[src/rtl/lut_segment_fetcher.sv]
// lut_segment_fetcher
// Front end of the piecewise-linear activation path. A signed sample x is split
// into a table index (offset binary upper bits) and a fraction (lower bits). The
// two bracketing entries are read from an internal 16-entry table through a
// single registered read port. They are then presented with the fraction to the
// downstream interpolator under a valid/ready handshake. The table is loaded
// through a write port that is open only while the block is idle.
//
// Ports:
//   clk        in   clock, rising edge
//   rst        in   synchronous active-high reset
//   x          in   signed input sample
//   in_valid   in   x valid
//   in_ready   out  block can accept x (IDLE only)
//   remaining  out  zero-extended fraction of x
//   base       out  table[addr]
//   next_data  out  table[addr+1], clamped at the last entry
//   out_valid  out  outputs valid
//   out_ready  in   downstream accepts
//   wr_en      in   table write request
//   wr_addr    in   table write address
//   wr_data    in   table write data
//   wr_ready   out  a write is accepted this cycle
module lut_segment_fetcher #(
    parameter int unsigned DATA_W = 8,
    parameter int unsigned FRAC_W = 4,
    parameter int unsigned IDX_W  = 4
) (
    input  logic              clk,
    input  logic              rst,
    input  logic [DATA_W-1:0] x,
    input  logic              in_valid,
    output logic              in_ready,
    output logic [DATA_W-1:0] remaining,
    output logic [DATA_W-1:0] base,
    output logic [DATA_W-1:0] next_data,
    output logic              out_valid,
    input  logic              out_ready,
    input  logic              wr_en,
    input  logic [IDX_W-1:0]  wr_addr,
    input  logic [DATA_W-1:0] wr_data,
    output logic              wr_ready
);

    localparam int unsigned DEPTH = 2 ** IDX_W;

    localparam logic [2:0] S_IDLE    = 3'd0;
    localparam logic [2:0] S_RD_BASE = 3'd1;
    localparam logic [2:0] S_RD_NEXT = 3'd2;
    localparam logic [2:0] S_DONE    = 3'd3;
    localparam logic [2:0] S_HOLD    = 3'd4;

    logic [2:0]        r_state;
    logic [DATA_W-1:0] r_x;
    logic [DATA_W-1:0] r_rd_data;
    logic [DATA_W-1:0] r_table [DEPTH];

    logic [IDX_W-1:0]  w_addr;
    logic [IDX_W-1:0]  w_naddr;
    logic              w_idle;

    // Inverting the sign bit maps -128..127 onto addresses 0..15 in order.
    assign w_addr  = {~r_x[DATA_W-1], r_x[DATA_W-2:FRAC_W]};
    // The top segment has no successor, so it brackets against itself.
    assign w_naddr = (w_addr == {IDX_W{1'b1}}) ? w_addr : w_addr + IDX_W'(1);

    assign w_idle   = (r_state == S_IDLE);
    assign in_ready = w_idle;
    assign wr_ready = w_idle && !rst;

    // Table storage; writes only land while idle, so a write accepted together
    // with a sample is visible to that sample's first read.
    always_ff @(posedge clk) begin
        if (rst) begin
            for (int i = 0; i < DEPTH; i++) begin
                r_table[i] <= '0;
            end
        end else if (wr_en && wr_ready) begin
            r_table[wr_addr] <= wr_data;
        end
    end

    always_ff @(posedge clk) begin
        if (rst) begin
            r_state   <= S_IDLE;
            r_x       <= '0;
            r_rd_data <= '0;
            remaining <= '0;
            base      <= '0;
            next_data <= '0;
            out_valid <= 1'b0;
        end else begin
            case (r_state)
                S_IDLE: begin
                    if (in_valid) begin
                        r_x     <= x;
                        r_state <= S_RD_BASE;
                    end
                end
                S_RD_BASE: begin
                    r_rd_data <= r_table[w_addr];
                    r_state   <= S_RD_NEXT;
                end
                S_RD_NEXT: begin
                    base      <= r_rd_data;
                    r_rd_data <= r_table[w_naddr];
                    r_state   <= S_DONE;
                end
                S_DONE: begin
                    next_data <= r_rd_data;
                    remaining <= {{(DATA_W - FRAC_W){1'b0}}, r_x[FRAC_W-1:0]};
                    out_valid <= 1'b1;
                    r_state   <= S_HOLD;
                end
                S_HOLD: begin
                    if (out_ready) begin
                        out_valid <= 1'b0;
                        r_state   <= S_IDLE;
                    end
                end
                default: begin
                    r_state <= S_IDLE;
                end
            endcase
        end
    end

endmodule

[config.mk]
export PLATFORM = asap7
export DESIGN_NAME = lut_segment_fetcher
export DESIGN_NICKNAME = d
export VERILOG_FILES = /design/src/rtl/lut_segment_fetcher.sv
export SDC_FILE = /design/constraint.sdc
export NUM_CORES = 1
export LEC_CHECK = 0
export BUFFER_PORTS_ARGS = -buffer_cell BUFx2_ASAP7_75t_R
export CAP_MARGIN = 10
export CORE_MARGIN = 1
export CORE_UTILIZATION = 60
export CORNER = BC
export DETAILED_ROUTE_END_ITERATION = 10
export PLACE_DENSITY = 0.8
export SLEW_MARGIN = 20
export SYNTH_ARGS = -nofsm -noshare
export SYNTH_HDL_FRONTEND = slang
export SYNTH_SLANG_ARGS = --single-unit
[constraint.sdc]
# times in ps, capacitances in fF
create_clock -name clk -period 320 [get_ports clk]
set_input_delay 64 -clock clk [delete_from_list [all_inputs] [get_ports clk]]
set_output_delay 64 -clock clk [all_outputs]
set_load 0.5 [all_outputs]
---- Word level (Yosys, flattened, before mapping) ----
Memory sizes are Yosys's and may differ from the RTL's.
Index checks and enable logic that the tools add are counted.
storage, ports and cells
  register bits after elaboration ......... 40
  output and inout port bits .............. 27
  bits in writable memories ............... 128
  bits of input ports ..................... 25
  memories ................................ 1
memory list
  memory   words  bits a word  rd ports  clocked after memory_dff  wr ports  RTL line  source
  r_table  16     8            2         0                         16        56        logic [DATA_W-1:0] r_table [DEPTH];
operators by class
  mux-type cells .......................... 15
  equality and inequality tests ........... 7
  bitwise logic cells ..................... 1
  reduce and logical (&&, ||, !) cells .... 10
  $add $sub $neg .......................... 1
operator list
  kind                   number
  $pmux W8 S2            1
  $pmux W3 S5            1
  $mux W4                2
  $mux W8                1
  $reduce_or A8 Y1       1
  $mux W1                7
  $eq A3 B2 Y1 const B   2
  $mux W3                2
  $reduce_and A2 Y1      3
  $add A4 B1 Y4 const B  1
  $eq A4 B4 Y1 const B   1
  $ne A2 B2 Y1 const B   2
  $reduce_bool A2 Y1     2
  $eq A3 B1 Y1 const B   1
  $eq A3 B3 Y1 const B   1
  $logic_not A3 Y1       1
  $logic_and A1 B1 Y1    2
  $pmux W1 S2            1
  $logic_not A1 Y1       1
  $not A1 Y1             1

---- Longest topological paths before layout ----
Gate-level depths: netlist of run 1.
  word-level depth ........................ 8
  depth in mapped cells ................... 11
  gate-level depth less buffers ........... 7

---- Worst setup path after synthesis of run 1 ----
Ideal clock, no wire load.
  path type ............................... reg-to-reg
  from .................................... register r_state[0]
  to ...................................... memory r_table[0][5]
  stages on the path, launching flop included .. 12
  clock period less this slack ............ 234.3 ps
  path buffers ............................ 4
  slack ................................... 85.7 ps
  arrival ................................. 219.2 ps
  cell sequence ........................... DFFHQNx1 BUFx4f AND3x1 BUFx6f AND3x4 INVx1 OR3x1 OR3x1 BUFx6f BUFx6f OAI21x1 OA21x2
RTL lines
  item                    RTL line  source
  from (decl)             53        logic [2:0] r_state;
  from (signal assigned)  85        r_state <= S_IDLE;
  from (signal assigned)  97        r_state <= S_RD_BASE;
  from (signal assigned)  102       r_state <= S_RD_NEXT;
  to (decl)               56

---- Worst setup path after layout of run 1 ----
  from .................................... register r_x[5]
  to ...................................... register r_rd_data[1]
between the ends
  word-level cells in the longest chain between the ends .. 4
  elaborated cells on any way between the ends .. 5
  classes of those cells .................. add/sub: 1; eq/ne: 1; mux: 2; memory: 1
RTL lines
  item                                           RTL line  source
  from (decl)                                    54        logic [DATA_W-1:0] r_x;
  from (signal assigned)                         86        r_x <= '0;
  from (signal assigned)                         96        r_x <= x;
  $add A4 B1 Y4 or $eq A4 B4 Y1 (tied branches)  65        assign w_naddr = (w_addr == {IDX_W{1'b1}}) ? w_addr : w_addr + IDX_W'(1);
  $mux W4                                        65
  $mem_v2 Z16 W8 *                               n/a
  $pmux W8 S2 *                                  93        case (r_state)
  to (signal assigned)                           101       r_rd_data <= r_table[w_addr];
  to (signal assigned)                           106       r_rd_data <= r_table[w_naddr];
  to (decl)                                      55        logic [DATA_W-1:0] r_rd_data;
Every way passes the cells marked *; elsewhere a longest branch is shown, timed or not.
A chain may end at the register's enable or synchronous reset.

==> metrics.md, run 1 <==
| Metric | Value |
|---|---|
| Post-synthesis async set-or-reset flop share | `0` |
| Total count of max-transition violations in the final report | `0` |
| Final net count | `1,084` |
| Number of different library cells in the post-synthesis netlist | `34` |
| Via count of the first global-routing pass | `8,418` |
| Post-layout utilization of the core | `0.637` |
| Drt wl/cell | `2.58 um` |
| Fraction of synthesized cell area in xor and xnor cells | `0.00116` |
| Initial core utilization | `0.615` |
| Relative slew slack | `0.282` |
| First-pass GRT wire length | `4660 um` |
| Minimum clock period | `279 ps` |
| Maximum root-to-sink buffer count | `2` |
| Tot Pwr | `2.06 mW` |
| Post-synthesis adder-cell area fraction | `0` |
| Clock Latency Late Sink | `67 ps` |
| Post-CTS clock slew at the launch and capture registers of the worst setup and hold paths | `14 ps` |
| Number of gates given a new drive strength after cts | `0` |
| Drt initial violations | `294` |
| Number of design rule violations left after detail routing | `0` |
| Kind of start point of the critical path | `flip-flop` |
| Cell area after synthesis | `138 um^2` |
| Warnings, synthesis | `1` |
| Crit path DAT | `339 ps` |
| Number of CTS-inserted buffers | `17` |
| Vertical die dimension | `17.2 um` |
| Half-perimeter wire length after detailed placement | `2070 um` |
| Clk Tree Root Cell | `BUFx4_ASAP7_75t_R` |
| RSZ-0062 raised after global routing | `no` |
| Static power due to leakage | `94.2 nW` |
| Layout cell share with drive strength beyond 1 | `0.371` |
| Basic-gate share of the synthesized area counting and, or, nand and nor cells | `0.127` |
| Antenna diode count | `0` |
| Number of instances in the synthesized netlist | `1,084` |
| Peak clock frequency supported by timing | `3580 MHz` |
| Worst hold-check path type | `input pin to flip-flop` |
| Remaining global-route overflow | `0` |
| Compound-gate portion of the synthesized area | `0.409` |
| Sum of negative setup slack | `0 ps` |
| Drt pass-1 iters | `4` |
| RD Place Congestion | `0.570` |
| Core box area | `225 um^2` |
| Post-CTS Hold Fix Bufs | `0` |
| Prevailing post-synth register cell | `DFFHQNx1_ASAP7_75t_R` |
| Outcome | `completed` |
| Count of final setup violators | `0` |
| Die width | `17.2 um` |
| Critical path data required time | `380 ps` |
| Maximum resistive drop on vdd | `4.78 mV` |
| Fraction of the cycle the final worst path needs | `0.872` |
| Total Wirelength | `3050 um` |
| CTS sink cnt | `168` |
| Largest fanout of any net on the critical path | `55` |
| DRT antenna net count | `0` |
| Sort of element at the end of the critical path | `flip-flop` |
| Pin count of the biggest net entering global routing | `84` |
| Total vias in the final route | `10.3k` |
| Synthesis-stage register bit count | `168` |
| Least setup slack across all paths after layout | `41.0 ps` |
| Signed area change from the synthesized netlist to the final layout | `3.50%` |
| Power per cell area | `14,400 mW/mm^2` |
| Total routing usage reported by global routing | `0.123` |
| Worst Max-Slew Pin Slew | `230 ps` |
| Largest family of logic cells by synthesized area | `compound AO/OA/AOI/OAI gates` |
| CTS tree | `built` |
| Setup WS pre-CTS | `43.9 ps` |
| Layout filler cell count | `1,153` |
| Die ar. | `295 um^2` |
| Count of maximum capacitance violations | `0` |
| Post-CTS setup buffer count | `0` |
| Hold Slack | `17.1 ps` |
| Number of vias per cell | `8.74` |
| IO buf count | `47` |
| Ports | `52` |
| Row count | `55` |
| Average instance area after synthesis | `0.127 um^2` |
| Final number of hold-violating endpoints | `0` |
| Clock Skews | `6.62 ps` |
| Worst Path Class, Setup | `flip-flop to flip-flop` |
| Sequential fraction of the synthesis area | `0.355` |
| H-tree levels | `4` |
logic make-up after synthesis:
kind of cell	after synthesis
AOI/OAI and AO/OA	497
xor gates and xnor gates	1
buffers and inverters	224
DFF	168
other	1
and+or+nand+nor	193
Yosys cell counts (8+ instances only):
| cell | number | area share |
|---|---|---|
| OR5x1_ASAP7_75t_R | 8 | 0.0068 |
| OA21x2_ASAP7_75t_R | 137 | 0.10 |
| BUFx6f_ASAP7_75t_R | 13 | 0.014 |
| NAND2x1_ASAP7_75t_R | 88 | 0.056 |
| AO32x1_ASAP7_75t_R | 63 | 0.053 |
| AOI21x1_ASAP7_75t_R | 11 | 0.0093 |
| AO222x2_ASAP7_75t_R | 8 | 0.010 |
| OAI21x1_ASAP7_75t_R | 91 | 0.077 |
| BUFx2_ASAP7_75t_R | 87 | 0.046 |
| AO221x1_ASAP7_75t_R | 24 | 0.025 |
| AND2x2_ASAP7_75t_R | 18 | 0.011 |
| NOR2x1_ASAP7_75t_R | 11 | 0.0070 |
| BUFx3_ASAP7_75t_R | 10 | 0.0063 |
| DFFHQNx1_ASAP7_75t_R | 168 | 0.35 |
| OA211x2_ASAP7_75t_R | 116 | 0.098 |
| AND3x1_ASAP7_75t_R | 19 | 0.012 |
| AO21x1_ASAP7_75t_R | 38 | 0.024 |
| OR3x1_ASAP7_75t_R | 38 | 0.024 |
| INVx1_ASAP7_75t_R | 103 | 0.033 |
cell type report:
class	count	area, um^2	share of cell area
inverter	107	4.74	0.0331
sequential	168	49.0	0.343
multi-input combinational	691	74.2	0.519
clock inverter	14	2.60	0.0181
tap	110	3.21	0.0224
clock buffer	18	3.48	0.0244
tie	4	0.175	0.00122
timing repair buffer	70	5.61	0.0393
per-stage QoR:
| stage | cell area [um^2] | cells |
|---|---|---|
| floorplan | 138 | 1087 |
| global placement | 137 | 1150 |
| detailed placement | 137 | 1150 |
| CTS | 143 | 1182 |
| global route | 143 | 1182 |
| finish | 143 | 1182 |
metal layers:
layer,part of all wire,wire [um],GRT usage,up-vias
M2,0.38,1150,0.323,5637
M5,0.0095,29,0.0163,0
M6,0,0,0,0
M1,-,-,-,3890
M4,0.14,425,0.0290,44
M3,0.47,1440,0.231,758
M7,0,0,0,-
registers in the layout, indices dropped and copies added (netlist names):
name       flops
r_rd_data      8
remaining      4
next_data      8
r_x            8
base           8
r_state        3
out_valid      1
r_table      128
critical path: stages, from the launching register on:
cell and delay, ps:
DFFHQNx2_ASAP7_75t_R 47, BUFx6f_ASAP7_75t_R 30, OR2x2_ASAP7_75t_R 30, AOI21x1_ASAP7_75t_R 41
AO32x1_ASAP7_75t_R 34, OAI21x1_ASAP7_75t_R 8, OA211x2_ASAP7_75t_R 32, OR3x1_ASAP7_75t_R 22
AO32x1_ASAP7_75t_R 21
report_power, final:
part | switching (mW) | internal, mW | leakage [nW]
logic | 0.248 | 0.214 | 61.7
clock network | 0.381 | 0.348 | 4.83
registers | 0.0255 | 0.842 | 27.7
layout by cell type (no fill, tap or decap), drive strengths merged:
cell,count
AND2,19
AND3,20
AND4,1
AO21,39
AO221,24
AO222,8
AO32,63
AOI21,11
AOI211,7
AOI221,1
BUF,88
CKINVDC,4
DFFHQN,168
INV,117
NAND2,91
NOR2,11
OA21,137
OA211,116
OAI21,91
OR2,4
OR3,38
OR4,1
OR5,8
TIELO,4
XOR2,1
worst paths after layout:
check / to / start / slack (ps) / depth (start not counted)
worst max register to register: r_rd_data[1] / r_x[5] / 41 / 8
worst min register to register: out_valid / out_valid / 47 / 2
worst max-delay path: r_rd_data[1] / r_x[5] / 41 / 8
worst min-delay path: r_x[0] / x[0] / 17 / 2
Power figures use the tool's default switching activity.
==> inputs of run 2 (changes only) <==
--- a/config.mk
+++ b/config.mk
@@ -10,6 +10,7 @@
 export CORE_MARGIN = 1
 export CORE_UTILIZATION = 60
 export CORNER = BC
+export CTS_BUF_LIST = BUFx16f_ASAP7_75t_R
 export DETAILED_ROUTE_END_ITERATION = 10
 export PLACE_DENSITY = 0.8
 export SLEW_MARGIN = 20
==> constraint.sdc (replaced) <==
# times in ps, capacitances in fF
create_clock -name clk -period 260 [get_ports clk]
set_input_delay 52 -clock clk [delete_from_list [all_inputs] [get_ports clk]]
set_output_delay 52 -clock clk [all_outputs]
set_load 0.5 [all_outputs]
==> run 2 against run 1 <==
Final cell count grew 0.85%. Global-route usage rose by 0.76 points. Via count is 2.8% higher. Cell area increased by 2.6%. Clock skew increased by 4.3 ps. Worst setup slack worse by 32 ps. Critical path type unchanged. Critical endpoint is now r_rd_data[3]. Highest routed layer unchanged.
==> metrics.md, run 2 (same netlist as run 1, synthesis figures left out) <==
| Metric | Value |
|---|---|
| Flip-flop count of the largest register after layout | `128 (unchanged)` |
| DRT antenna net count | `0 (unchanged)` |
| Drt initial violations | `484 (+65%)` |
| Layout filler cell count | `1,103 (-4.3%)` |
| Endpoint of the worst hold-timing path | `r_state[2]` |
| Most used cell along the critical path | `OA211x2_ASAP7_75t_R` |
| Reg2Reg Launch Point | `r_x[4]` |
| End of the worst register-to-register path | `r_rd_data[3]` |
| Die ar. | `295 um^2 (unchanged)` |
| CTS sink cnt | `168 (unchanged)` |
| Count of final setup violators | `0 (unchanged)` |
| Drt pass-1 iters | `4 (unchanged)` |
| Post-CTS clock slew at the launch and capture registers of the worst setup and hold paths | `12 ps (-3 ps)` |
| Clock Skews | `11.0 ps (+4.35 ps)` |
| Clk Tree Root Cell | `BUFx16f_ASAP7_75t_R` |
| Number of CTS-inserted buffers | `17 (unchanged)` |
| R2R setup slack | `9 ps (-32 ps)` |
| Number of vias per cell | `8.91 (+2.0%)` |
| Relative slew slack | `0.268 (-0.0146)` |
| Via count of the first global-routing pass | `8,918 (+5.9%)` |
| Total routing usage reported by global routing | `0.131 (+0.00758)` |
| Detailed-routed wire length on M4 | `518 um (+22%)` |
| Logic depth of the worst register-to-register path | `6 (-2)` |
| Highest-count cells in the layout ignoring fill and taps | `166 x DFFHQNx1_ASAP7_75t_R, 137 x OA21x2_ASAP7_75t_R, 116 x OA211x2_ASAP7_75t_R` |
| Die width | `17.2 um (unchanged)` |
| Total count of max-transition violations in the final report | `0 (unchanged)` |
| H-tree levels | `4 (unchanged)` |
| Remaining global-route overflow | `0 (unchanged)` |
| Outcome | `completed` |
| Final number of hold-violating endpoints | `0 (unchanged)` |
| IO buf count | `47 (unchanged)` |
| Peak clock frequency supported by timing | `3990 MHz (+11%)` |
| Crit-path cells | `BUFx6f > OA211x2 > OR3x1 > OA211x2 > OR5x1 > AO32x1` |
| Kind of start point of the critical path | `flip-flop` |
| Ports | `52 (unchanged)` |
| Post-CTS Hold Fix Bufs | `0 (unchanged)` |
| Count of maximum capacitance violations | `0 (unchanged)` |
| First-pass GRT wire length | `4920 um (+5.7%)` |
| Leading cell type in the layout, fill and taps excluded | `DFFHQNx1_ASAP7_75t_R` |
| Largest fanout of any net on the critical path | `52 (-5.5%)` |
| Initial core utilization | `0.615 (unchanged)` |
| Setup WS pre-CTS | `15.8 ps (-28.1 ps)` |
| Signed area change from the synthesized netlist to the final layout | `6.16%` |
| Total vias in the final route | `10.6k (+2.8%)` |
| Critical path data required time | `302 ps (-78 ps)` |
| Worst Path Class, Setup | `flip-flop to flip-flop` |
| Worst Max-Slew Pin Slew | `234 ps (+4.66 ps)` |
| Pin count of the biggest net entering global routing | `84 (unchanged)` |
| Maximum resistive drop on vdd | `9.10 mV (+90%)` |
| Static power due to leakage | `98.4 nW (+4.4%)` |
| Startpoint of the lowest-slack hold path | `out_ready` |
| RSZ-0062 raised after global routing | `no` |
| Vertical die dimension | `17.2 um (unchanged)` |
| Layout cell share with drive strength beyond 1 | `0.377 (+0.00581)` |
| Least setup slack across all paths after layout | `9.29 ps (-31.7 ps)` |
| Number of design rule violations left after detail routing | `0 (unchanged)` |
| Most flop-heavy register | `r_table` |
| Max Used Layer | `M5` |
| Minimum clock period | `251 ps (-28.3 ps)` |
| Fraction of the cycle the final worst path needs | `0.964 (+0.0922)` |
| Number of stages on the worst hold path | `3 (+1)` |
| Number of gates given a new drive strength after cts | `0 (unchanged)` |
| Final net count | `1,095 (+1.0%)` |
| Antenna diode count | `0 (unchanged)` |
| Crit path DAT | `293 ps (-46 ps)` |
| Sum of negative setup slack | `0 ps (unchanged)` |
| Critical-path top delay cell | `DFFHQNx2_ASAP7_75t_R` |
| Total instance count after detailed placement | `1,161 (+0.96%)` |
| Maximum root-to-sink buffer count | `2 (unchanged)` |
| Slowest Stage Delay on Critical Path | `52 ps (+5 ps)` |
| M2 WL | `1170 um (+1.8%)` |
| Worst hold-check path type | `input pin to flip-flop` |
| Clock Latency Late Sink | `53 ps (-13 ps)` |
| RD Place Congestion | `0.611 (+7.1%)` |
| M3 wire len | `1530 um (+6.2%)` |
| Half-perimeter wire length after detailed placement | `2170 um (+5.1%)` |
| Power per cell area | `19,300 mW/mm^2 (+34%)` |
| Post-CTS setup buffer count | `0 (unchanged)` |
| Row count | `55 (unchanged)` |
| Post-layout utilization of the core | `0.653 (+0.0164)` |
| Sort of element at the end of the critical path | `flip-flop` |
| Total Wirelength | `3260 um (+6.9%)` |
| Final Instance Count excl. Fillers | `1,192 (+0.85%)` |
| CTS tree | `built` |
| Drt wl/cell | `2.74 um (+6.0%)` |
| Core box area | `225 um^2 (unchanged)` |
## run 2: changes by cell type in the layout (fill, tap and decap cells not counted), sizes merged
| cell | before | now |
|---|---|---|
| BUF | 88 | 99 |
| INV | 117 | 114 |
| CKINVDC | 4 | 6 |
## run 2: critical path: cells and delay by family, from the launching register on
family / cells / cell delay [ps]
and+or+nand+nor: 2 / 50
DFF: 1 / 52
buffers and inverters: 1 / 24
AOI/OAI and AO/OA: 3 / 92
## run 2: layout make-up
class                      instances  area, um^2  area share
clock buffer                      18        5.77      0.0394
clock inverter                    13        2.73      0.0186
inverter                         107        4.74      0.0323
multi-input combinational        691        74.2       0.506
sequential                       168        49.0       0.334
tap                              110        3.21      0.0219
tie                                4       0.175     0.00119
timing repair buffer              81        6.87      0.0468
## run 2: metal layers
layer,GRT usage,up-vias
M5,0.0172,0
M6,0,0
M7,0,-
M1,-,3911
M4,0.0453,68
M3,0.249,955
M2,0.326,5687
## run 2: report_power, final
group,internal (mW),switching (mW)
Sequential,1.04,0.0289
Combinational,0.270,0.311
Clock,0.679,0.498
Total,1.99,0.837
## run 2: stage by stage
step / power (mW) / cell area [um^2] / hold WS, ps
after floorplan: 1.61 / 138 / 44.1
after global placement: 1.66 / 138 / 45.8
after detailed placement: 1.67 / 138 / 46.6
after CTS: 2.82 / 147 / 23.9
after global routing: 2.88 / 147 / 21.6
final: 2.83 / 147 / 25.4
## run 2: worst max-delay path by stage
| stage | startpoint | to | slack (ps) | depth (start not counted) |
|---|---|---|---|---|
| 2_1_floorplan | r_state[0] | r_table[0][5] | 26 | 11 |
| 3_3_place_gp | r_x[4] | r_rd_data[6] | 20 | 8 |
| 3_5_place_dp | r_x[4] | r_rd_data[6] | 16 | 8 |
| 4_1_cts | r_x[4] | r_rd_data[2] | 18 | 8 |
| 5_1_grt | r_x[4] | r_rd_data[7] | 7 | 8 |
| 6_report | r_x[4] | r_rd_data[3] | 9 | 6 |
==> inputs of run 3 (changes only) <==
--- a/config.mk
+++ b/config.mk
@@ -5,14 +5,14 @@
 export SDC_FILE = /design/constraint.sdc
 export NUM_CORES = 1
 export LEC_CHECK = 0
+export ABC_CLOCK_PERIOD_IN_PS = 260
 export BUFFER_PORTS_ARGS = -buffer_cell BUFx2_ASAP7_75t_R
 export CAP_MARGIN = 10
 export CORE_MARGIN = 1
-export CORE_UTILIZATION = 60
+export CORE_UTILIZATION = 45
 export CORNER = BC
 export CTS_BUF_LIST = BUFx16f_ASAP7_75t_R
 export DETAILED_ROUTE_END_ITERATION = 10
-export PLACE_DENSITY = 0.8
 export SLEW_MARGIN = 20
 export SYNTH_ARGS = -nofsm -noshare
 export SYNTH_HDL_FRONTEND = slang
==> run 3 against run 2 <==
Critical path depth is the same. Critical path type unchanged. Die area grew 29%. Worst setup slack worse by 3.0 ps. Global-route usage shrank 2.4 points. Largest power group unchanged. First-iteration DRC count is 9.7% lower.
==> metrics.md, run 3 (same netlist as run 1, synthesis figures left out) <==
| Metric | Value |
|---|---|
| Static power due to leakage | `99.0 nW (+0.65%)` |
| Maximum resistive drop on vdd | `9.58 mV (+5.3%)` |
| Minimum clock period | `254 ps (+2.96 ps)` |
| Total Wirelength | `3390 um (+3.9%)` |
| Outcome | `completed` |
| Vertical die dimension | `19.5 um (+14%)` |
| Drt initial violations | `437 (-9.7%)` |
| Drt wl/cell | `2.78 um (+1.6%)` |
| Sort of element at the end of the critical path | `flip-flop` |
| Post-CTS clock slew at the launch and capture registers of the worst setup and hold paths | `13 ps (about the same)` |
| Number of vias per cell | `8.49 (-4.7%)` |
| Sum of negative setup slack | `0 ps (unchanged)` |
| Number of stages on the worst hold path | `2 (-1)` |
| Final net count | `1,102 (+0.64%)` |
| Fraction of the cycle the final worst path needs | `0.976 (+0.0114)` |
| Row count | `64 (+16%)` |
| Critical path data required time | `304 ps (+2 ps)` |
| Flip-flop count of the largest register after layout | `128 (unchanged)` |
| Number of design rule violations left after detail routing | `0 (unchanged)` |
| Largest fanout of any net on the critical path | `71 (+37%)` |
| Die ar. | `381 um^2 (+29%)` |
| Remaining global-route overflow | `0 (unchanged)` |
| Final number of hold-violating endpoints | `0 (unchanged)` |
| Most used cell along the critical path | `OA211x2_ASAP7_75t_R` |
| Worst Max-Slew Pin Slew | `187 ps (-46.9 ps)` |
| Initial core utilization | `0.457 (-0.158)` |
| Drt pass-1 iters | `6 (+2)` |
| Maximum root-to-sink buffer count | `2 (unchanged)` |
| Clk Tree Root Cell | `BUFx16f_ASAP7_75t_R` |
| First-pass GRT wire length | `5070 um (+3.0%)` |
| Total routing usage reported by global routing | `0.107 (-0.0236)` |
| Leading cell type in the layout, fill and taps excluded | `DFFHQNx1_ASAP7_75t_R` |
| Via count of the first global-routing pass | `8,444 (-5.3%)` |
| Crit path DAT | `297 ps (+5 ps)` |
| Number of CTS-inserted buffers | `17 (unchanged)` |
| Peak clock frequency supported by timing | `3940 MHz (-1.2%)` |
| Cell family contributing the most delay on the critical path | `compound AO/OA/AOI/OAI gates` |
| Worst hold-check path type | `input pin to flip-flop` |
| Layout cell share with drive strength beyond 1 | `0.382 (+0.00457)` |
| Die width | `19.5 um (+14%)` |
| Number of gates given a new drive strength after cts | `0 (unchanged)` |
| RD Place Congestion | `0.587 (-4.0%)` |
| Post-CTS Hold Fix Bufs | `0 (unchanged)` |
| Clock Latency Late Sink | `53 ps (about the same)` |
| CTS tree | `built` |
| Count of final setup violators | `0 (unchanged)` |
| DRT antenna net count | `0 (unchanged)` |
| Total count of max-transition violations in the final report | `0 (unchanged)` |
| CTS sink cnt | `168 (unchanged)` |
| Kind of start point of the critical path | `flip-flop` |
| IO buf count | `47 (unchanged)` |
| Post-CTS setup buffer count | `0 (unchanged)` |
| Antenna diode count | `0 (unchanged)` |
| Ports | `52 (unchanged)` |
| Hold Slack | `24.1 ps (-1.27 ps)` |
| Signed area change from the synthesized netlist to the final layout | `6.95%` |
| Pin count of the biggest net entering global routing | `84 (unchanged)` |
| Core box area | `302 um^2 (+35%)` |
| Count of maximum capacitance violations | `0 (unchanged)` |
| Instance count on the critical path | `6 (unchanged)` |
| Critical-path top delay cell | `DFFHQNx2_ASAP7_75t_R` |
| RSZ-0062 raised after global routing | `no` |
| Relative slew slack | `0.415 (+0.147)` |
| H-tree levels | `4 (unchanged)` |
| Crit-path cells | `BUFx6f > OA211x2 > OR3x1 > OA211x2 > OR5x1 > AO32x1` |
| Worst Path Class, Setup | `flip-flop to flip-flop` |
| Power per cell area | `19,000 mW/mm^2 (-1.2%)` |
| Clock Skews | `8.90 ps (-2.06 ps)` |
| Buffers and inverters on the worst path | `1 (unchanged)` |
| Most flop-heavy register | `r_table` |
| Layout filler cell count | `1,539 (+40%)` |
| Total vias in the final route | `10.3k (-2.6%)` |
| Half-perimeter wire length after detailed placement | `2310 um (+6.5%)` |
| Slowest Stage Delay on Critical Path | `49 ps (-3 ps)` |
| Logic depth of the worst register-to-register path | `6 (unchanged)` |
| Highest-count cells in the layout ignoring fill and taps | `166 x DFFHQNx1_ASAP7_75t_R, 137 x OA21x2_ASAP7_75t_R, 116 x OA211x2_ASAP7_75t_R` |
run 3: through the flow:
| step | utilization | area [um^2] | setup slack (ps) | power (mW) | std cells |
|---|---|---|---|---|---|
| 4_1_cts | 0.489 | 148 | 16.1 | 2.81 | 1218 |
| 3_5_place_dp | 0.461 | 139 | 17.7 | 1.68 | 1186 |
| 2_1_floorplan | - | 138 | 25.7 | 1.61 | 1087 |
| 3_3_place_gp | 0.461 | 139 | 20.6 | 1.68 | 1186 |
| 6_report | 0.489 | 148 | 6.33 | 2.81 | 1218 |
| 5_1_grt | 0.489 | 148 | 7.85 | 2.87 | 1218 |
run 3: final timing paths:
check | from | end | slack, ps
hold reg to reg | out_valid | out_valid | 47
hold / removal | x[7] | r_x[7] | 24
setup reg to reg | r_x[4] | r_rd_data[0] | 6
setup / recovery | r_x[4] | r_rd_data[0] | 6
run 3: power breakdown:
group	internal, mW	switching (mW)	leakage (nW)
logic	0.275	0.312	64.4
clock network	0.671	0.486	6.89
registers	1.04	0.0292	27.7
total	1.99	0.826	99.0
run 3: routing by layer:
metal	vias up	track usage	routed length (um)
M1	3926	-	-
M2	5788	0.291	1520
M3	605	0.190	1520
M4	27	0.0250	322
M5	0	0.0163	30
M6	0	0	0
M7	-	0	0
run 3: area by class of cell:
cell class | count | area, um^2 | share of cell area
inverters | 107 | 4.74 | 0.0321
clock buffers | 18 | 5.77 | 0.0391
flip-flops and latches | 168 | 49.0 | 0.332
multi-input cells | 691 | 74.2 | 0.502
repair buffers | 88 | 7.60 | 0.0514
clock inverters | 14 | 2.57 | 0.0174
well taps | 128 | 3.73 | 0.0253
tie cells | 4 | 0.175 | 0.00118
run 3: worst reg2reg max path: stages (launching register included):
cell and delay [ps]:
DFFHQNx2_ASAP7_75t_R 49, BUFx6f_ASAP7_75t_R 26, OA211x2_ASAP7_75t_R 70, OR3x1_ASAP7_75t_R 22
OA211x2_ASAP7_75t_R 28, OR5x1_ASAP7_75t_R 28, AO32x1_ASAP7_75t_R 23
